The PDK used here is ASAP7 with modified .lib files: the timing, capacitance and power values were changed, while the .lef, .gds and wire RC files are unchanged. All results below are for the modified .lib, and differ from what the original PDK gives.

## config.mk

```make
export PLATFORM = asap7
export DESIGN_NAME = systolic_wload_sequencer
export DESIGN_NICKNAME = d
export VERILOG_FILES = /design/src/rtl/systolic_wload_sequencer.sv
export SDC_FILE = /design/constraint.sdc
export NUM_CORES = 1
export LEC_CHECK = 0
export BUFFER_PORTS_ARGS = -buffer_cell BUFx2_ASAP7_75t_R
export CAP_MARGIN = 20
export CORE_ASPECT_RATIO = 0.8
export CORE_MARGIN = 1
export CORE_UTILIZATION = 30
export CORNER = WC
export DETAILED_ROUTE_END_ITERATION = 12
export MAX_ROUTING_LAYER = M5
export SYNTH_ARGS = -nofsm -noshare
export SYNTH_HDL_FRONTEND = slang
export SYNTH_SLANG_ARGS = --single-unit
export WC_NLDM_LIB_FILES = /design/modified/asap7sc7p5t_AO_RVT_SS_nldm_211120.lib /design/modified/asap7sc7p5t_INVBUF_RVT_SS_nldm_220122.lib /design/modified/asap7sc7p5t_OA_RVT_SS_nldm_211120.lib /design/modified/asap7sc7p5t_SIMPLE_RVT_SS_nldm_211120.lib /design/modified/asap7sc7p5t_SEQ_RVT_SS_nldm_220123.lib
```

## constraint.sdc

```tcl
# times in ps, capacitances in fF
create_clock -name clk_i -period 930 [get_ports clk_i]
set_clock_uncertainty 5 [all_clocks]
set_input_delay 46.5 -clock clk_i [delete_from_list [all_inputs] [get_ports clk_i]]
set_output_delay 46.5 -clock clk_i [all_outputs]
set_load 0.5 [all_outputs]
```

## src/rtl/systolic_wload_sequencer.sv

```systemverilog
// systolic_wload_sequencer: streams row-wide weight words into the PE array
// rows through a valid/ready handshake. Each accepted word is steered to one
// row via a one-hot write enable. That enable is decoded from an internal row
// counter by onehot_encoder. A single-cycle done pulse marks the end of a preload.
// Optional build macro: WLOAD_REVERSE_EN (bottom-up row order).

module onehot_encoder #(
    parameter int AWidth = 4
) (
    input  logic [AWidth-1:0]    idx_i,
    output logic [2**AWidth-1:0] onehot_o
);
    localparam int NumRows = 2**AWidth;

    // Decode a row index into a single set bit
    always_comb begin
        onehot_o        = {NumRows{1'b0}};
        onehot_o[idx_i] = 1'b1;
    end
endmodule

module systolic_wload_sequencer #(
    parameter int AWidth = 4,
    parameter int DWidth = 128
) (
    input  logic                 clk_i,
    input  logic                 rst_ni,
    input  logic                 start_i,
    input  logic [AWidth:0]      num_rows_i,
    input  logic [DWidth-1:0]    wdata_i,
    input  logic                 valid_i,
    output logic                 ready_o,
    output logic [2**AWidth-1:0] row_we_o,
    output logic [DWidth-1:0]    row_data_o,
    output logic                 busy_o,
    output logic                 done_o
);
    localparam int NumRows = 2**AWidth;
    localparam logic [AWidth:0]   RowsMax = (AWidth+1)'(NumRows);
    localparam logic [AWidth:0]   RemOne  = (AWidth+1)'(1);
    localparam logic [AWidth:0]   RemZero = (AWidth+1)'(0);
    localparam logic [AWidth-1:0] CntOne  = AWidth'(1);
    localparam logic [AWidth-1:0] CntZero = AWidth'(0);

    typedef enum logic [1:0] {
        ST_IDLE = 2'd0,
        ST_LOAD = 2'd1,
        ST_DONE = 2'd2
    } state_e;

    state_e                state_r, state_s;
    logic [AWidth-1:0]     row_cnt_r, row_cnt_s;
    logic [AWidth:0]       rem_r, rem_s;
    logic [NumRows-1:0]    row_we_r;
    logic [DWidth-1:0]     row_data_r;
    logic [AWidth:0]       n_clamp_s;
    logic [AWidth:0]       n_minus1_s;
    logic [AWidth-1:0]     cnt_init_s;
    logic [NumRows-1:0]    onehot_s;
    logic                  hs_s;

    // Clamp the requested row count to the physical array height
    always_comb begin
        if (num_rows_i > RowsMax) begin
            n_clamp_s = RowsMax;
        end else begin
            n_clamp_s = num_rows_i;
        end
        n_minus1_s = n_clamp_s - RemOne;
    end

`ifdef WLOAD_REVERSE_EN
    // Bottom-up: counter starts at the last row and walks toward row 0
    always_comb begin
        cnt_init_s = n_minus1_s[AWidth-1:0];
    end
`else
    // Top-down: counter starts at row 0
    always_comb begin
        cnt_init_s = CntZero;
    end
`endif

    assign hs_s = valid_i & (state_r == ST_LOAD);

    onehot_encoder #(.AWidth(AWidth)) u_onehot (
        .idx_i    (row_cnt_r),
        .onehot_o (onehot_s)
    );

    // Next-state, row counter and remaining-count logic
    always_comb begin
        state_s   = state_r;
        row_cnt_s = row_cnt_r;
        rem_s     = rem_r;
        case (state_r)
            ST_IDLE: begin
                if (start_i) begin
                    rem_s     = n_clamp_s;
                    row_cnt_s = cnt_init_s;
                    if (n_clamp_s == RemZero) begin
                        state_s = ST_DONE;
                    end else begin
                        state_s = ST_LOAD;
                    end
                end else begin
                    state_s = ST_IDLE;
                end
            end
            ST_LOAD: begin
                if (hs_s) begin
                    rem_s = rem_r - RemOne;
`ifdef WLOAD_REVERSE_EN
                    row_cnt_s = row_cnt_r - CntOne;
`else
                    row_cnt_s = row_cnt_r + CntOne;
`endif
                    if (rem_r == RemOne) begin
                        state_s = ST_DONE;
                    end else begin
                        state_s = ST_LOAD;
                    end
                end else begin
                    state_s = ST_LOAD;
                end
            end
            ST_DONE: begin
                state_s = ST_IDLE;
            end
            default: begin
                state_s = ST_IDLE;
            end
        endcase
    end

    // State, counter and remaining-count registers
    always_ff @(posedge clk_i or negedge rst_ni) begin
        if (!rst_ni) begin
            state_r   <= ST_IDLE;
            row_cnt_r <= CntZero;
            rem_r     <= RemZero;
        end else begin
            state_r   <= state_s;
            row_cnt_r <= row_cnt_s;
            rem_r     <= rem_s;
        end
    end

    // Register the row write: one cycle after each accepted word
    always_ff @(posedge clk_i or negedge rst_ni) begin
        if (!rst_ni) begin
            row_we_r   <= {NumRows{1'b0}};
            row_data_r <= {DWidth{1'b0}};
        end else if (hs_s) begin
            row_we_r   <= onehot_s;
            row_data_r <= wdata_i;
        end else begin
            row_we_r   <= {NumRows{1'b0}};
            row_data_r <= row_data_r;
        end
    end

    assign ready_o    = (state_r == ST_LOAD);
    assign busy_o     = (state_r != ST_IDLE);
    assign done_o     = (state_r == ST_DONE);
    assign row_we_o   = row_we_r;
    assign row_data_o = row_data_r;
endmodule

```

## asap7_excerpts/config.mk

```make
# Excerpt of asap7/config.mk
# A value set with ?= is a default, which the design's own settings replace.
export DONT_USE_CELLS          = *x1p*_ASAP7* *xp*_ASAP7*
export DONT_USE_CELLS          += SDF* ICG*
export IO_PLACER_H             ?= M4
export IO_PLACER_V             ?= M5
export MIN_ROUTING_LAYER       ?= M2
export MIN_CLK_ROUTING_LAYER   ?= M4
export MAX_ROUTING_LAYER       ?= M7
```

## asap7_excerpts/tech.lef

```lef
# Excerpt of asap7/lef/asap7_tech_1x_201209.lef
LAYER M2
  TYPE ROUTING ;
  DIRECTION HORIZONTAL ;
  WIDTH 0.018 ;
  PITCH 0.045 0.036 ;
END M2
LAYER M3
  TYPE ROUTING ;
  DIRECTION VERTICAL ;
  PITCH 0.036 ;
  WIDTH 0.018 ;
END M3
LAYER M4
  TYPE ROUTING ;
  DIRECTION HORIZONTAL ;
  PITCH 0.048 ;
  WIDTH 0.024 ;
END M4
LAYER M5
  TYPE ROUTING ;
  DIRECTION VERTICAL ;
  PITCH 0.048 ;
  WIDTH 0.024 ;
END M5
LAYER M6
  TYPE ROUTING ;
  DIRECTION HORIZONTAL ;
  PITCH 0.064 ;
  WIDTH 0.032 ;
END M6
LAYER M7
  TYPE ROUTING ;
  DIRECTION VERTICAL ;
  PITCH 0.064 ;
  WIDTH 0.032 ;
  TYPE ROUTING ;
  DIRECTION VERTICAL ;
END M7
# Excerpt of asap7/lef/asap7sc7p5t_28_R_1x_220121a.lef
SITE asap7sc7p5t
  CLASS CORE ;
  SIZE 0.054 BY 0.270 ;
END asap7sc7p5t
```

## asap7_excerpts/setRC.tcl

```tcl
# Excerpt of asap7/setRC.tcl
# Resistance in kohm and capacitance in fF, per um of wire. Final timing uses extracted values instead.
set_layer_rc -layer M2 -resistance 4.62311E-02 -capacitance 1.84542E-01
set_layer_rc -layer M3 -resistance 3.63251E-02 -capacitance 1.53955E-01
set_layer_rc -layer M4 -resistance 2.03083E-02 -capacitance 1.89434E-01
set_layer_rc -layer M5 -resistance 1.93005E-02 -capacitance 1.71593E-01
set_layer_rc -layer M6 -resistance 1.18619E-02 -capacitance 1.76146E-01
set_layer_rc -layer M7 -resistance 1.25311E-02 -capacitance 1.47030E-01
set_wire_rc -signal -resistance 3.23151E-02 -capacitance 1.73323E-01
set_wire_rc -clock -resistance 5.13971E-02 -capacitance 1.44549E-01
```

## asap7_excerpts/modified/cells.lib

```liberty
/* modified .lib: these are not the original PDK's values */
/* An excerpt, not the whole library; the values are the modified ones that the flow read. Cells:
   for some kinds of gate, the type with the most instances after synthesis of run 1. It also covers
   part of the worst setup path after synthesis of run 1. Some of that path's arcs have their delay
   table, with only the index points near the path's slews and loads. The other tables are samples,
   cut to their first index points. Units and nominal conditions, the same in each file, are given
   once. Everything else is left out. */
/* /design/modified/asap7sc7p5t_AO_RVT_SS_nldm_211120.lib (modified) */
library (asap7sc7p5t_AO_RVT_SS_nldm_211120) {
  delay_model : table_lookup;
  capacitive_load_unit (1,ff);
  leakage_power_unit : "1pW";
  time_unit : "1ps";
  voltage_unit : "1V";
  nom_voltage : 0.63;
  lu_table_template (delay_template_7x7_x1) {
    variable_1 : input_net_transition;
    variable_2 : total_output_net_capacitance;
  }
  cell (AO21x1_ASAP7_75t_R) {
    area : 0.08748;
    leakage_power () {
      value : 2808.2;
    }
    pin (Y) {
      direction : output;
      function : "(A1 * A2) + (B)";
      timing () {
        related_pin : "A1";
        timing_sense : positive_unate;
        timing_type : combinational;
        cell_rise (delay_template_7x7_x1) {
          index_1 ("5, 10");
          index_2 ("0.72, 1.44, 2.88");
          values ( \
            "30.1724, 36.5929, 48.4219", \
            "31.7164, 38.1407, 49.968" \
          );
        }
      }
    }
    pin (A1) {
      direction : input;
      capacitance : 0.42704;
      rise_capacitance : 0.42704;
      fall_capacitance : 0.42086;
    }
    pin (A2) {
      direction : input;
      capacitance : 0.438449;
      rise_capacitance : 0.438252;
      fall_capacitance : 0.438449;
    }
    pin (B) {
      direction : input;
      capacitance : 0.439187;
      rise_capacitance : 0.436033;
      fall_capacitance : 0.439187;
    }
  }
}
/* /design/modified/asap7sc7p5t_INVBUF_RVT_SS_nldm_220122.lib (modified) */
library (asap7sc7p5t_INVBUF_RVT_SS_nldm_211120) {
  lu_table_template (delay_template_7x7_x1) {
    variable_1 : input_net_transition;
    variable_2 : total_output_net_capacitance;
  }
  power_lut_template (power_template_7x7_x1) {
    variable_1 : input_transition_time;
    variable_2 : total_output_net_capacitance;
  }
  cell (BUFx12f_ASAP7_75t_R) {
    area : 0.26244;
    pin (Y) {
      direction : output;
      function : "A";
      timing () {
        related_pin : "A";
        timing_sense : positive_unate;
        timing_type : combinational;
        cell_fall (delay_template_7x7_x1) {
          index_1 ("10, 20, 40, 80");
          index_2 ("5.76, 11.52, 23.04");
          values ( \
            "21.1638, 24.0443, 28.9141", \
            "24.1192, 27.0083, 31.8253", \
            "29.8013, 32.7567, 37.6043", \
            "38.0699, 41.1839, 46.2669" \
          );
        }
      }
    }
    pin (A) {
      direction : input;
      capacitance : 1.97997;
      rise_capacitance : 1.97997;
      fall_capacitance : 1.97909;
    }
  }
  cell (BUFx2_ASAP7_75t_R) {
    area : 0.0729;
    leakage_power () {
      value : 3507.77;
    }
    pin (Y) {
      direction : output;
      function : "A";
    }
    pin (A) {
      direction : input;
      capacitance : 0.460915;
      rise_capacitance : 0.460915;
      fall_capacitance : 0.460801;
    }
  }
  cell (BUFx6f_ASAP7_75t_R) {
    area : 0.1458;
    pin (Y) {
      direction : output;
      function : "A";
      timing () {
        related_pin : "A";
        timing_sense : positive_unate;
        timing_type : combinational;
        cell_rise (delay_template_7x7_x1) {
          index_1 ("10, 20, 40, 80");
          index_2 ("5.76, 11.52");
          values ( \
            "21.8188, 27.3502", \
            "24.7726, 30.3034", \
            "30.2216, 35.8321", \
            "38.0887, 43.7788" \
          );
        }
      }
    }
    pin (A) {
      direction : input;
      capacitance : 1.01851;
      rise_capacitance : 1.01851;
      fall_capacitance : 1.0174;
    }
  }
  cell (INVx1_ASAP7_75t_R) {
    area : 0.04374;
    leakage_power () {
      value : 1725.47;
    }
    pin (Y) {
      direction : output;
      function : "!A";
      internal_power () {
        related_pin : "A";
        rise_power (power_template_7x7_x1) {
          index_1 ("5, 10, 20");
          index_2 ("0.72, 1.44, 2.88");
          values ( \
            "0.120807, 0.122672, 0.123997", \
            "0.117353, 0.120012, 0.121574", \
            "0.113396, 0.115234, 0.117193" \
          );
        }
      }
    }
    pin (A) {
      direction : input;
      capacitance : 0.613492;
      rise_capacitance : 0.613492;
      fall_capacitance : 0.612799;
    }
  }
  cell (INVx6_ASAP7_75t_R) {
    area : 0.11664;
    pin (Y) {
      direction : output;
      function : "!A";
      timing () {
        related_pin : "A";
        timing_sense : negative_unate;
        timing_type : combinational;
        cell_rise (delay_template_7x7_x1) {
          index_1 ("5, 10, 20");
          index_2 ("5.76, 11.52");
          values ( \
            "13.6229, 21.3833", \
            "15.8832, 23.6696", \
            "20.3619, 28.088" \
          );
        }
      }
    }
    pin (A) {
      direction : input;
      capacitance : 3.42582;
      rise_capacitance : 3.42582;
      fall_capacitance : 3.42182;
    }
  }
}
/* /design/modified/asap7sc7p5t_OA_RVT_SS_nldm_211120.lib (modified) */
library (asap7sc7p5t_OA_RVT_SS_nldm_211120) {
  lu_table_template (delay_template_7x7_x1) {
    variable_1 : input_net_transition;
    variable_2 : total_output_net_capacitance;
  }
  cell (OA211x2_ASAP7_75t_R) {
    area : 0.11664;
    leakage_power () {
      value : 4511.89;
    }
    pin (Y) {
      direction : output;
      function : "(A1 * B * C) + (A2 * B * C)";
      timing () {
        related_pin : "A1";
        timing_sense : positive_unate;
        timing_type : combinational;
        cell_rise (delay_template_7x7_x1) {
          index_1 ("5, 10, 20");
          index_2 ("1.44, 2.88");
          values ( \
            "29.1321, 34.156", \
            "30.2005, 35.212", \
            "32.4807, 37.5069" \
          );
        }
      }
    }
    pin (A1) {
      direction : input;
      capacitance : 0.398216;
      rise_capacitance : 0.396048;
      fall_capacitance : 0.398216;
    }
    pin (A2) {
      direction : input;
      capacitance : 0.423635;
      rise_capacitance : 0.423635;
      fall_capacitance : 0.423239;
    }
    pin (B) {
      direction : input;
      capacitance : 0.321149;
      rise_capacitance : 0.321149;
      fall_capacitance : 0.316743;
    }
    pin (C) {
      direction : input;
      capacitance : 0.330137;
      rise_capacitance : 0.330137;
      fall_capacitance : 0.324077;
    }
  }
}
/* /design/modified/asap7sc7p5t_SIMPLE_RVT_SS_nldm_211120.lib (modified) */
library (asap7sc7p5t_SIMPLE_RVT_SS_nldm_211120) {
  lu_table_template (delay_template_7x7_x1) {
    variable_1 : input_net_transition;
    variable_2 : total_output_net_capacitance;
  }
  power_lut_template (power_template_7x7_x1) {
    variable_1 : input_transition_time;
    variable_2 : total_output_net_capacitance;
  }
  cell (AND2x2_ASAP7_75t_R) {
    area : 0.08748;
    leakage_power () {
      value : 5849.41;
    }
    pin (Y) {
      direction : output;
      function : "(A * B)";
      internal_power () {
        related_pin : "B";
        rise_power (power_template_7x7_x1) {
          index_1 ("5, 10");
          index_2 ("1.44, 2.88");
          values ( \
            "0.131906, 0.137653", \
            "0.130292, 0.135659" \
          );
        }
      }
    }
    pin (A) {
      direction : input;
      capacitance : 0.469871;
      rise_capacitance : 0.469871;
      fall_capacitance : 0.459012;
    }
    pin (B) {
      direction : input;
      capacitance : 0.514907;
      rise_capacitance : 0.514382;
      fall_capacitance : 0.514907;
    }
  }
  cell (AND3x1_ASAP7_75t_R) {
    area : 0.08748;
    pin (Y) {
      direction : output;
      function : "(A * B * C)";
      timing () {
        related_pin : "C";
        timing_sense : positive_unate;
        timing_type : combinational;
        cell_rise (delay_template_7x7_x1) {
          index_1 ("5, 10, 20, 40");
          index_2 ("1.44, 2.88");
          values ( \
            "42.4699, 53.3445", \
            "43.7542, 54.6158", \
            "45.9282, 56.7853", \
            "49.9543, 60.7891" \
          );
        }
      }
    }
    pin (A) {
      direction : input;
      capacitance : 0.576101;
      rise_capacitance : 0.574398;
      fall_capacitance : 0.576101;
    }
    pin (B) {
      direction : input;
      capacitance : 0.53669;
      rise_capacitance : 0.53669;
      fall_capacitance : 0.527083;
    }
    pin (C) {
      direction : input;
      capacitance : 0.53586;
      rise_capacitance : 0.53586;
      fall_capacitance : 0.524397;
    }
  }
  cell (AND3x2_ASAP7_75t_R) {
    area : 0.10206;
    pin (Y) {
      direction : output;
      function : "(A * B * C)";
      timing () {
        related_pin : "C";
        timing_sense : positive_unate;
        timing_type : combinational;
        cell_rise (delay_template_7x7_x1) {
          index_1 ("40, 80, 160");
          index_2 ("1.44, 2.88");
          values ( \
            "51.5706, 58.4566", \
            "58.8069, 65.936", \
            "69.8318, 77.4518" \
          );
        }
      }
    }
    pin (A) {
      direction : input;
      capacitance : 0.575471;
      rise_capacitance : 0.575291;
      fall_capacitance : 0.575471;
    }
    pin (B) {
      direction : input;
      capacitance : 0.534956;
      rise_capacitance : 0.534956;
      fall_capacitance : 0.524961;
    }
    pin (C) {
      direction : input;
      capacitance : 0.569333;
      rise_capacitance : 0.569333;
      fall_capacitance : 0.558217;
    }
  }
  cell (AND3x4_ASAP7_75t_R) {
    area : 0.20412;
    pin (Y) {
      direction : output;
      function : "(A * B * C)";
      timing () {
        related_pin : "C";
        timing_sense : positive_unate;
        timing_type : combinational;
        cell_rise (delay_template_7x7_x1) {
          index_1 ("10, 20");
          index_2 ("2.88, 5.76");
          values ( \
            "44.2043, 51.1728", \
            "46.8444, 53.7992" \
          );
        }
      }
    }
    pin (A) {
      direction : input;
      capacitance : 0.976134;
      rise_capacitance : 0.975644;
      fall_capacitance : 0.976134;
    }
    pin (B) {
      direction : input;
      capacitance : 0.932022;
      rise_capacitance : 0.932022;
      fall_capacitance : 0.897483;
    }
    pin (C) {
      direction : input;
      capacitance : 0.965476;
      rise_capacitance : 0.965476;
      fall_capacitance : 0.92877;
    }
  }
  cell (NAND2x1_ASAP7_75t_R) {
    area : 0.08748;
    leakage_power () {
      value : 1774.63;
    }
    pin (Y) {
      direction : output;
      function : "(!A) + (!B)";
      timing () {
        related_pin : "A";
        timing_sense : negative_unate;
        timing_type : combinational;
        cell_rise (delay_template_7x7_x1) {
          index_1 ("5, 10");
          index_2 ("0.72, 1.44");
          values ( \
            "17.5116, 23.0643", \
            "19.4351, 25.0355" \
          );
        }
      }
    }
    pin (A) {
      direction : input;
      capacitance : 1.03589;
      rise_capacitance : 1.03589;
      fall_capacitance : 0.99951;
    }
    pin (B) {
      direction : input;
      capacitance : 1.03538;
      rise_capacitance : 1.03527;
      fall_capacitance : 1.03538;
    }
  }
  cell (NOR2x1_ASAP7_75t_R) {
    area : 0.08748;
    leakage_power () {
      value : 1974.69;
    }
    pin (Y) {
      direction : output;
      function : "(!A * !B)";
      timing () {
        related_pin : "A";
        timing_sense : negative_unate;
        timing_type : combinational;
        cell_rise (delay_template_7x7_x1) {
          index_1 ("5, 10, 20");
          index_2 ("0.72, 1.44");
          values ( \
            "10.8769, 14.5039", \
            "12.1499, 15.8039", \
            "14.3537, 18.035" \
          );
        }
      }
    }
    pin (A) {
      direction : input;
      capacitance : 1.01542;
      rise_capacitance : 0.986139;
      fall_capacitance : 1.01542;
    }
    pin (B) {
      direction : input;
      capacitance : 1.03211;
      rise_capacitance : 1.03211;
      fall_capacitance : 1.03025;
    }
  }
  cell (OR3x1_ASAP7_75t_R) {
    area : 0.08748;
    leakage_power () {
      value : 2583.74;
    }
    pin (Y) {
      direction : output;
      function : "(A) + (B) + (C)";
      timing () {
        related_pin : "A";
        timing_sense : positive_unate;
        timing_type : combinational;
        cell_rise (delay_template_7x7_x1) {
          index_1 ("5, 10");
          index_2 ("0.72, 1.44");
          values ( \
            "15.5931, 19.5434", \
            "17.0068, 20.9765" \
          );
        }
      }
    }
    pin (A) {
      direction : input;
      capacitance : 0.538195;
      rise_capacitance : 0.538195;
      fall_capacitance : 0.53747;
    }
    pin (B) {
      direction : input;
      capacitance : 0.500685;
      rise_capacitance : 0.494223;
      fall_capacitance : 0.500685;
    }
    pin (C) {
      direction : input;
      capacitance : 0.501196;
      rise_capacitance : 0.49244;
      fall_capacitance : 0.501196;
    }
  }
  cell (TIEHIx1_ASAP7_75t_R) {
    area : 0.04374;
    leakage_power () {
      value : 1.42194;
    }
    pin (H) {
      direction : output;
      function : "1";
    }
  }
}
/* /design/modified/asap7sc7p5t_SEQ_RVT_SS_nldm_220123.lib (modified) */
library (asap7sc7p5t_SEQ_RVT_SS_nldm_220123) {
  lu_table_template (delay_template_7x7) {
    variable_1 : input_net_transition;
    variable_2 : total_output_net_capacitance;
  }
  power_lut_template (passive_power_template_7x1) {
    variable_1 : input_transition_time;
  }
  cell (DFFASRHQNx1_ASAP7_75t_R) {
    area : 0.37908;
    leakage_power () {
      value : 7968.74;
    }
    pin (QN) {
      direction : output;
      function : "IQN";
      timing () {
        related_pin : "CLK";
        timing_sense : non_unate;
        timing_type : rising_edge;
        cell_fall (delay_template_7x7) {
          index_1 ("5, 10, 20");
          index_2 ("1.44, 2.88");
          values ( \
            "69.0678, 79.9984", \
            "70.4947, 81.4275", \
            "73.3269, 84.2634" \
          );
        }
      }
    }
    pin (CLK) {
      direction : input;
      capacitance : 0.347186;
      rise_capacitance : 0.347186;
      fall_capacitance : 0.346717;
      internal_power () {
        when : "(!D * !RESETN * !SETN * !QN)";
        rise_power (passive_power_template_7x1) {
          index_1 ("5, 10");
          values ( \
            "0.275948, 0.273905" \
          );
        }
      }
    }
    pin (D) {
      direction : input;
      capacitance : 0.422249;
      rise_capacitance : 0.422249;
      fall_capacitance : 0.417354;
    }
    pin (RESETN) {
      direction : input;
      capacitance : 0.56322;
      rise_capacitance : 0.56322;
      fall_capacitance : 0.560853;
    }
    pin (SETN) {
      direction : input;
      capacitance : 0.821128;
      rise_capacitance : 0.821128;
      fall_capacitance : 0.82072;
    }
    ff (IQN,IQNN) {
      clear : "!SETN";
      clocked_on : "CLK";
      next_state : "!D";
      preset : "!RESETN";
    }
  }
}
```

(results with the modified .lib)
== Cells and area after synthesis of run 1, for the excerpt's cell types ==
Cells by type
  INVx1: count 158, area 6.911 sq um
  DFFASRHQNx1: count 155, area 58.757 sq um
  AND2x2: count 130, area 11.372 sq um
  AO21x1: count 79, area 6.911 sq um
  BUFx2: count 23, area 1.677 sq um
  BUFx12f: count 12, area 3.149 sq um
  OA211x2: count 8, area 0.933 sq um
  AND3x1: count 7, area 0.612 sq um
  NAND2x1: count 6, area 0.525 sq um
  OR3x1: count 4, area 0.350 sq um
  AND3x2: count 3, area 0.306 sq um
  NOR2x1: count 3, area 0.262 sq um
  BUFx6f: count 2, area 0.292 sq um
  AND3x4: count 1, area 0.204 sq um
  INVx6: count 1, area 0.117 sq um
  TIEHIx1: count 1, area 0.044 sq um
  types not in the excerpt (15): count 91, area 9.681 sq um
  total: count 684, area 102.104 sq um

== Cell delays on the worst setup path before layout of run 1 ==
Ideal clock, no wire load.
Launch
  kind: register -> register
  launch clock arrival: 0.0 ps
Arcs
  DFFASRHQNx1: arc CLK->QN, edges rise->fall, slew at the input 0.0 ps, load capacitance 1.98 fF, cell delay 71.7 ps, output arrival 71.7 ps
  BUFx12f: arc A->Y, edges fall->fall, slew at the input 38.9 ps, load capacitance 6.86 fF, cell delay 30.1 ps, output arrival 101.8 ps
  INVx6: arc A->Y, edges fall->rise, slew at the input 12.0 ps, load capacitance 4.15 fF, cell delay 14.6 ps, output arrival 116.4 ps
  AND3x4: arc C->Y, edges rise->rise, slew at the input 16.8 ps, load capacitance 3.46 fF, cell delay 47.4 ps, output arrival 163.8 ps
  BUFx6f: arc A->Y, edges rise->rise, slew at the input 25.9 ps, load capacitance 6.02 fF, cell delay 26.6 ps, output arrival 190.4 ps
  AND3x1: arc C->Y, edges rise->rise, slew at the input 17.2 ps, load capacitance 2.22 fF, cell delay 51.2 ps, output arrival 241.6 ps
  AND3x2: arc C->Y, edges rise->rise, slew at the input 43.2 ps, load capacitance 0.42 fF, cell delay 47.3 ps, output arrival 288.9 ps
End of the path
  arrival: 288.9 ps
  data required time: 897.8 ps
  slack: 608.9 ps

(results with the modified .lib)
==> impl_metrics.tcl, run 1 <==
set metrics [dict create \
    status "finished, violations left" \
    violations "slew limit" \
    cts_sinks 155 \
    synth-xor-area-share 0 \
    synth.area.top_cells "DFFASRHQNx1, AND2x2, AO21x1" \
    holdWs_ps 5.03 \
    total_power_mw 0.684 \
    gp_congestion 0.562 \
    clkLatencyLatePin_ps 97 \
    first_iter_violations 209 \
    max_freq_mhz 1740 \
    synth_cells 684 \
    grt_setup_unrepaired "false" \
    clk_path_buf_depth 2 \
    synth_adder_area_share 0 \
    final_hold_viol_count 0 \
    fp.dieH_um 18.5 \
    vias 7571 \
    postPlaceCellArea_um2 128 \
    nets 1275 \
    cp_max_fo 74 \
    slew_viol_final 48 \
    critical_path_class "flip-flop to flip-flop" \
    synth_top_area_cell "DFFASRHQNx1" \
    dieArea_um2 419 \
    overflow 0 \
    final-setup-viol-count 0 \
    grt_pass1_vias 6887 \
    cts-root-buf "BUFx4" \
    vdd_drop_max_mv 1.51 \
    core-area_um2 333 \
    synth.avg_cell_area_um2 0.149 \
    fin_ws_ps 355 \
    yosysUniqueCellTypes 31 \
    wirelength_mm 2.50 \
    cap_violations 0 \
    htreeDepth 4 \
    dr.pass1.iters 4 \
    crit_chain "INVx3, OR3x1, BUFx6f, BUFx24, AO21x2" \
    ys.flop_type "DFFASRHQNx1" \
    drc_errors 0 \
    ys_ff_latch 155 \
    hpwl_mm 1.71 \
    clkSlewWorstSetupHoldPaths_ps 19 \
    vias_per_cell 5.96 \
    crit_path_top_delay_cell "DFFASRHQNx1" \
    rows 60 \
    tns_ps 0 \
    drt-m2-wl_mm 1.03 \
    slew_headroom -0.0467 \
    ys_warn_count 1 \
    cpPeakStageDelay_ps 130 \
    wl_m3_mm 1.02 \
    layout-drive-gt1-share 0.487 \
    start_util 0.306 \
    synth.yosys.seq_area_share 0.575 \
    hold_class "input port to flip-flop" \
    m4WireLength_um 302 \
    yosysMostFrequentCell "INVx1" \
    arrival_ps 638 \
    required_ps 994 \
    die_x_um 22.6 \
    detail-route-antenna-nets 0 \
    leakage_nw 2730 \
    yosys.area_share.simple 0.155 \
    grt.total_usage 0.0932 \
    synth_common_cells "INVx1, DFFASRHQNx1, AND2x2, AO21x1, AO21x2" \
    crit_path_end_kind "flip-flop" \
    max_slew.worst_pin.slew_ps 335 \
    antenna_cells 0 \
    synth-compound-area-share 0.148 \
    wl_per_cell_um 1.97 \
    grt_pass1_wl_mm 3.77 \
    cp_top_family "buffers and inverters" \
    io_pins 284 \
    crit_buf_inv 3 \
    power_density_mw_per_mm2 5000 \
    async_flop_share 1.00 \
    postCtsSetupBuffers 0 \
    tritoncts "built" \
    start_kind "flip-flop" \
    finalCritPeriodShare 0.618 \
    syn_area_um2 102 \
    synth_top_area_share 0.575 \
    syn_to_final_growth_pct 33.9 \
    synth_comb_area_leader "simple AND/OR/NAND/NOR gates" \
    pre_cts_ws_ps 397 \
    numCtsBuffers 17 \
    postLayoutCellArea_um2 137 \
    grt_max_degree 108 \
    numPortBuffers 283 \
    fin_crit_ps 575 \
]
[layer usage]
metal / track usage / part of all wire / up-vias
M1: - / - / 2838
M2: 0.180 / 0.41 / 4042
M3: 0.120 / 0.41 / 523
M4: 0.0300 / 0.12 / 168
M5: 0.0268 / 0.060 / 0
M6: - / 0 / 0
M7: - / 0 / -
[registers in the layout (all words and copies together), names as in the netlist]
name,cells
row_data_o,128
state_r,2
row_cnt_r,4
rem_r,5
row_we_o,16
[repair_timing]
item                                    4_1_cts  5_1_grt
hold buffers                                 10       23
endpoints found under the setup margin        0        0
resized for setup                             0        0
hold endpoints to repair                     52       23
[stage by stage]
step           cells   util
2_1_floorplan    838      -
3_3_place_gp    1205  0.384
3_5_place_dp    1205  0.384
4_1_cts         1246  0.404
5_1_grt         1270  0.410
6_report        1270  0.410
[cells by family after synthesis]
| family | after synthesis |
|---|---|
| flip-flops | 155 |
| buffers and inverters | 199 |
| AND/OR/NAND/NOR | 174 |
| AO/OA/AOI/OAI | 155 |
| other | 1 |
[path summary, 6_finish.rpt]
| kind | startpoint | end | slack [ps] | cells past startpoint |
|---|---|---|---|---|
| max | state_r[1]$_DFF_PN0_ | row_data_o[105]$_DFFE_PN0P_ | 355 | 5 |
| min | wdata_i[114] | row_data_o[114]$_DFFE_PN0P_ | 5 | 3 |
| max reg2reg | state_r[1]$_DFF_PN0_ | row_data_o[105]$_DFFE_PN0P_ | 355 | 5 |
| min reg2reg | rem_r[3]$_DFFE_PN0P_ | rem_r[3]$_DFFE_PN0P_ | 67 | 1 |
| max in group asynchronous | rst_ni | row_data_o[90]$_DFFE_PN0P_ | 735 | 6 |
| min in group asynchronous | rst_ni | row_data_o[103]$_DFFE_PN0P_ | 24 | 5 |
[where the power goes]
group	internal, mW	switching (mW)	leakage (nW)
clock network	0.112	0.0550	224
logic	0.126	0.0919	1790
registers	0.271	0.0254	714
[placed cells by master, fill, tap and decap left out, types with 3 or more instances in the layout]
| cell type | count |
|---|---|
| INVx1 | 158 |
| AND4x1 | 7 |
| OAI22x1 | 3 |
| OR2x2 | 3 |
| INVx2 | 3 |
| TIEHIx1 | 155 |
| INVx3 | 3 |
| OA211x2 | 8 |
| NAND2x1 | 6 |
| BUFx24 | 4 |
| AND5x1 | 5 |
| AND3x2 | 3 |
| DFFASRHQNx1 | 155 |
| AND2x2 | 130 |
| OR3x1 | 4 |
| BUFx6f | 3 |
| BUFx2 | 316 |
| BUFx10 | 18 |
| AO21x2 | 52 |
| OA21x2 | 7 |
| NOR2x1 | 3 |
| AO21x1 | 79 |
| AND3x1 | 7 |
[cell type report]
| type | instances | area (µm²) |
|---|---|---|
| Timing Repair Buffer | 320 | 23.9 |
| Tap cell | 120 | 3.50 |
| Tie cell | 155 | 6.78 |
| Clock buffer | 23 | 5.16 |
| Clock inverter | 8 | 0.598 |
| Sequential cell | 155 | 58.8 |
| Inverter | 160 | 7.10 |
| Multi-Input combinational cell | 329 | 30.9 |
| Fill cell | 1684 | 197 |
[tightest hold or removal path, stage by stage]
cell and delay [ps]:
BUFx2 19, AND2x2 29, AO21x1 31
Power figures use the tool's default switching activity.
==> run 2, diff against run 1 <==
ABC_AREA = 1   (was unset)
clock period = 482 ps   (was 930 ps; I/O delays follow)
(results with the modified .lib)
==> run 2 against run 1 <==
  * The run now ends clean
  * Largest cell class unchanged
  * Critical endpoint is now row_data_o[7]$_DFFE_PN0P_
  * Sequential power is 140% higher
  * First-iteration DRC count is 6.2% higher
  * Final area is 18% higher
  * Non-clock buffer count is 355 higher
  * Flip-flop and latch count stayed put
  * Largest power group unchanged
  * Cell count is 29% higher
==> impl_metrics.tcl, run 2 <==
set metrics [dict create \
    final_common_cell "BUFx2" \
    synth-xor-area-share 0.00162 \
    max_slew.worst_pin.slew_ps 131 \
    overflow 0 \
    wirelength_mm 2.69 \
    ys_warn_count 1 \
    final_hold_viol_count 0 \
    fillCellCount 1658 \
    yosys.area_share.simple 0.164 \
    critical_path_class "flip-flop to flip-flop" \
    synth_adder_area_share 0 \
    antenna_cells 0 \
    final_cells 1637 \
    yosysUniqueCellTypes 19 \
    leakage_nw 2950 \
    crit_chain "INVx2, NOR3x2, BUFx6f, BUFx6f, NOR2x1, AO21x1, BUFx2" \
    drc_errors 0 \
    multi_input_area_um2 30.5 \
    cp_max_fo 48 \
    pre_cts_ws_ps 133 \
    io_pins 284 \
    crit_path_end_kind "flip-flop" \
    cap_violations 0 \
    final-setup-viol-count 0 \
    dr.pass1.iters 3 \
    crit_path_top_delay_cell "DFFASRHQNx1" \
    cts_hold_buffers 253 \
    yosysMostFrequentCell "INVx1" \
    cpMostUsedCell "BUFx6f" \
    grt_max_degree 66 \
    wl_per_cell_um 1.64 \
    hpwl_mm 1.84 \
    rows 59 \
    async_flop_share 1.00 \
    syn_area_um2 98.9 \
    postCtsSetupBuffers 0 \
    nets 1644 \
    htreeDepth 4 \
    start_util 0.307 \
    numCtsBuffers 17 \
    vias_per_cell 5.43 \
    synth.yosys.seq_area_share 0.594 \
    die_x_um 22.3 \
    ys.flop_type "DFFASRHQNx1" \
    tns_ps 0 \
    fin_ws_ps 98.5 \
    detail-route-antenna-nets 0 \
    first_iter_violations 222 \
    grt_pass1_wl_mm 4.05 \
    grt.total_usage 0.0986 \
    synth.avg_cell_area_um2 0.144 \
    layout-drive-gt1-share 0.475 \
    synth-compound-area-share 0.143 \
    grt_setup_unrepaired "false" \
    grt_pass1_vias 8068 \
    ys_ff_latch 155 \
    largest_reg_flops 128 \
    gp_congestion 0.585 \
    regArea_um2 58.8 \
    clkSlewWorstSetupHoldPaths_ps 18 \
    synth.area.top_cells "DFFASRHQNx1, NOR2x1, AO21x1" \
    synth_comb_area_leader "simple AND/OR/NAND/NOR gates" \
    synth_top_area_cell "DFFASRHQNx1" \
    fin_crit_ps 383 \
    vias 8894 \
    finalCritPeriodShare 0.796 \
    fp.dieH_um 18.2 \
    dieArea_um2 407 \
    final_cell_mix "BUFx2, INVx1, NOR2x1, DFFASRHQNx1, TIEHIx1" \
    synth_top_area_share 0.594 \
    synth_cells 689 \
    cts.repair.resized 0 \
    cts-root-buf "BUFx4" \
    arrival_ps 447 \
    start_kind "flip-flop" \
    slew_headroom 0.589 \
    cts_sinks 155 \
    tritoncts "built" \
    postPlaceCellArea_um2 129 \
    hold_class "input port to flip-flop" \
    clkLatencyLatePin_ps 95 \
    dp_cells 1228 \
    vdd_drop_max_mv 3.08 \
    numPortBuffers 283 \
    clk_path_buf_depth 2 \
    postLayoutCellArea_um2 161 \
    core-area_um2 323 \
    slew_viol_final 0 \
    cpPeakStageDelay_ps 80 \
    power_density_mw_per_mm2 10200 \
    status "finished, final reports clean" \
    syn_to_final_growth_pct 63.1 \
    max_freq_mhz 2610 \
    synth_common_cells "INVx1, DFFASRHQNx1, NOR2x1, AO21x1, BUFx2" \
    required_ps 546 \
]
[run 2: cell families after synthesis]
kind of cell | Yosys count
xor+xnor | 1
compound gates | 153
other cells | 1
buf+inv | 197
flops | 155
simple gates | 182
[run 2: through the flow]
stage	power, mW	hold slack, ps	utilization
floorplan	1.04	-2.65	-
global placement	1.25	57.7	0.400
detailed placement	1.25	58.2	0.400
CTS	1.62	-41.9	0.472
global route	1.71	-0.842	0.500
finish	1.65	6.21	0.500
[run 2: final cells by class]
class | instances | area share
multi-input cells | 336 | 0.189
inverters | 167 | 0.0455
well taps | 118 | 0.0213
clock inverters | 11 | 0.00506
repair buffers | 675 | 0.309
clock buffers | 20 | 0.0245
flip-flops and latches | 155 | 0.364
tie cells | 155 | 0.0420
[run 2: power breakdown]
part / switching, mW / internal (mW)
registers: 0.103 / 0.605
clock network: 0.104 / 0.166
logic: 0.271 / 0.399
[run 2: path summary, 6_finish.rpt]
path / cells past startpoint / startpoint / to / slack [ps]
max: 7 / state_r[1]$_DFF_PN0_ / row_data_o[7]$_DFFE_PN0P_ / 99
min: 4 / wdata_i[25] / row_data_o[25]$_DFFE_PN0P_ / 6
max reg2reg: 7 / state_r[1]$_DFF_PN0_ / row_data_o[7]$_DFFE_PN0P_ / 99
min reg2reg: 3 / rem_r[3]$_DFFE_PN0P_ / rem_r[3]$_DFFE_PN0P_ / 78
max in group asynchronous: 5 / rst_ni / row_data_o[63]$_DFFE_PN0P_ / 392
min in group asynchronous: 5 / rst_ni / row_data_o[46]$_DFFE_PN0P_ / 18
[run 2: critical path: cells and delay by family, from the launching register on]
kind	cells	cell delay (ps)
buffers and inverters	4	158
DFF	1	80
and+or+nand+nor	2	48
AOI/OAI and AO/OA	1	33
[run 2: layer usage]
layer,GRT usage,wire length [µm],vias to the layer above
M5,0.0325,161,0
M1,-,-,3527
M6,-,0,0
M2,0.167,1010,4620
M3,0.146,1280,548
M7,-,0,-
M4,0.0279,241,199
==> run 3, diff against run 2 <==
ABC_AREA = 0   (was 1)
clock period = 375 ps   (was 482 ps; I/O delays follow)
(results with the modified .lib)
==> run 3 against run 2 <==
  * Via count decreased by 2.5%
  * Maximum frequency increased by 7.2%
  * Setup slack got worse by 81 ps
  * Register-to-register slack got worse by 81 ps
  * Count of clock-buffer cells in the layout increased by 2
  * Core utilization decreased by 4.2 points
  * Final area decreased by 5.4%
  * Largest power group unchanged
==> impl_metrics.tcl, run 3 (synthesized netlist as in run 1, its figures left out) <==
set metrics [dict create \
    clkSlewWorstSetupHoldPaths_ps 18 \
    leakage_nw 3120 \
    layout-drive-gt1-share 0.571 \
    fin_ws_ps 17.4 \
    r2r_cells 5 \
    final_hold_viol_count 0 \
    postCtsSetupBuffers 0 \
    drt-m2-wl_mm 1.08 \
    power.internal_mw 1.27 \
    cts-root-buf "BUFx4" \
    nets 1498 \
    status "finished, final reports clean" \
    pre_cts_ws_ps 24.1 \
    wl_m3_mm 1.24 \
    final_common_cell "BUFx2" \
    cap_violations 0 \
    drc_errors 0 \
    max_freq_mhz 2800 \
    cts_sinks 155 \
    io_pins 284 \
    detail-route-antenna-nets 0 \
    tns_ps 0 \
    slew_viol_final 0 \
    p_clk_frac 0.226 \
    clk_path_buf_depth 2 \
    numCtsBuffers 17 \
    m4WireLength_um 313 \
    wirelength_mm 2.78 \
    syn_to_final_growth_pct 49.6 \
    cts.repair.resized 0 \
    slew_headroom 0.250 \
    vias_per_cell 5.80 \
    largest_reg_flops 128 \
    p_switching_mw 0.443 \
    wl_per_cell_um 1.86 \
    hpwl_mm 1.88 \
    crit_path_end_kind "flip-flop" \
    cp_max_fo 45 \
    utilization 0.458 \
    numPortBuffers 283 \
    critical_path_class "flip-flop to flip-flop" \
    total_power_mw 1.72 \
    start_kind "flip-flop" \
    crit_path_top_delay_cell "DFFASRHQNx1" \
    finalCritPeriodShare 0.954 \
    arrival_ps 420 \
    fin_crit_ps 358 \
    grt.total_usage 0.101 \
    cpPeakStageDelay_ps 93 \
    htreeDepth 4 \
    die_x_um 22.6 \
    vias 8671 \
    grt_pass1_vias 7921 \
    seqPwrFrac 0.420 \
    gp_congestion 0.567 \
    grt_setup_unrepaired "false" \
    rows 60 \
    tritoncts "built" \
    regArea_um2 58.8 \
    start_util 0.306 \
    final_cell_mix "BUFx2, INVx1, DFFASRHQNx1, TIEHIx1, AND2x2" \
    grt_max_degree 49 \
    final_cells 1494 \
    crit_chain "INVx6, AND3x4, BUFx6f, AND2x2, AO21x1" \
    required_ps 437 \
    final-setup-viol-count 0 \
    grt_pass1_wl_mm 4.16 \
    clkLatencyLatePin_ps 97 \
    dp_cells 1223 \
    vdd_drop_max_mv 3.87 \
    dr.pass1.iters 4 \
    core-area_um2 333 \
    fp.dieH_um 18.5 \
    fillCellCount 1668 \
    overflow 0 \
    multi_input_area_um2 30.9 \
    dieArea_um2 419 \
    max_slew.worst_pin.slew_ps 240 \
    first_iter_violations 242 \
    antenna_cells 0 \
    p_sw_frac 0.258 \
    hold_depth 4 \
    power_frac_comb 0.355 \
    power_density_mw_per_mm2 11200 \
    hold_class "input port to flip-flop" \
]
run 3: changes by cell type in the layout (fill, tap and decap cells not counted), sizes merged, moves of 11 or more:
cell and delta:
NOR2 -152, OAI21 -16, AND3 +11, AND2 +128, BUF -130
run 3: cell type report:
class | instances | area share
sequential | 155 | 0.385
multi-input combinational | 329 | 0.202
clock inverter | 10 | 0.00458
tap | 120 | 0.0229
clock buffer | 22 | 0.0307
inverter | 160 | 0.0465
tie | 155 | 0.0444
timing repair buffer | 543 | 0.264
run 3: worst max-delay path: cells and delay by family, from the launching register on:
family	cells	cell delay [ps]
compound gates	1	28
buf+inv	2	78
flops	1	93
simple gates	2	107
run 3: worst paths after layout:
kind / start / to / slack [ps]
max: state_r[0]$_DFF_PN0_ / row_data_o[103]$_DFFE_PN0P_ / 17
min: num_rows_i[4] / rem_r[4]$_DFFE_PN0P_ / 6
max reg2reg: state_r[0]$_DFF_PN0_ / row_data_o[103]$_DFFE_PN0P_ / 17
min reg2reg: rem_r[2]$_DFFE_PN0P_ / rem_r[2]$_DFFE_PN0P_ / 73
max in group asynchronous: rst_ni / rem_r[4]$_DFFE_PN0P_ / 234
min in group asynchronous: rst_ni / row_data_o[90]$_DFFE_PN0P_ / 20
run 3: power groups by stage:
stage	sequential [mW]	combinational, mW	clock (mW)
6_report	0.721	0.610	0.387
5_1_grt	0.726	0.646	0.407
4_1_cts	0.721	0.608	0.394
3_5_place_dp	0.729	0.569	0
3_3_place_gp	0.728	0.568	0
2_1_floorplan	0.720	0.397	0
run 3: timing repair:
| item | in CTS | in global routing |
|---|---|---|
| setup endpoints to repair | 0 | 0 |
| hold buffers | 209 | 30 |
| endpoints found under the hold margin | 180 | 30 |
run 3: routing by layer:
| metal | up-vias | share of wire | track usage |
|---|---|---|---|
| M4 | 160 | 0.11 | 0.0301 |
| M6 | 0 | 0 | - |
| M7 | - | 0 | - |
| M1 | 3285 | - | - |
| M2 | 4620 | 0.39 | 0.185 |
| M3 | 606 | 0.45 | 0.142 |
| M5 | 0 | 0.051 | 0.0269 |
run 3: metrics by stage:
stage | area (µm²) | hold slack (ps)
after global routing | 153 | -0.0462
after CTS | 151 | 0.00386
final | 153 | 5.94
after global placement | 130 | 56.1
after floorplan | 109 | -8.00
after detailed placement | 130 | 55.5
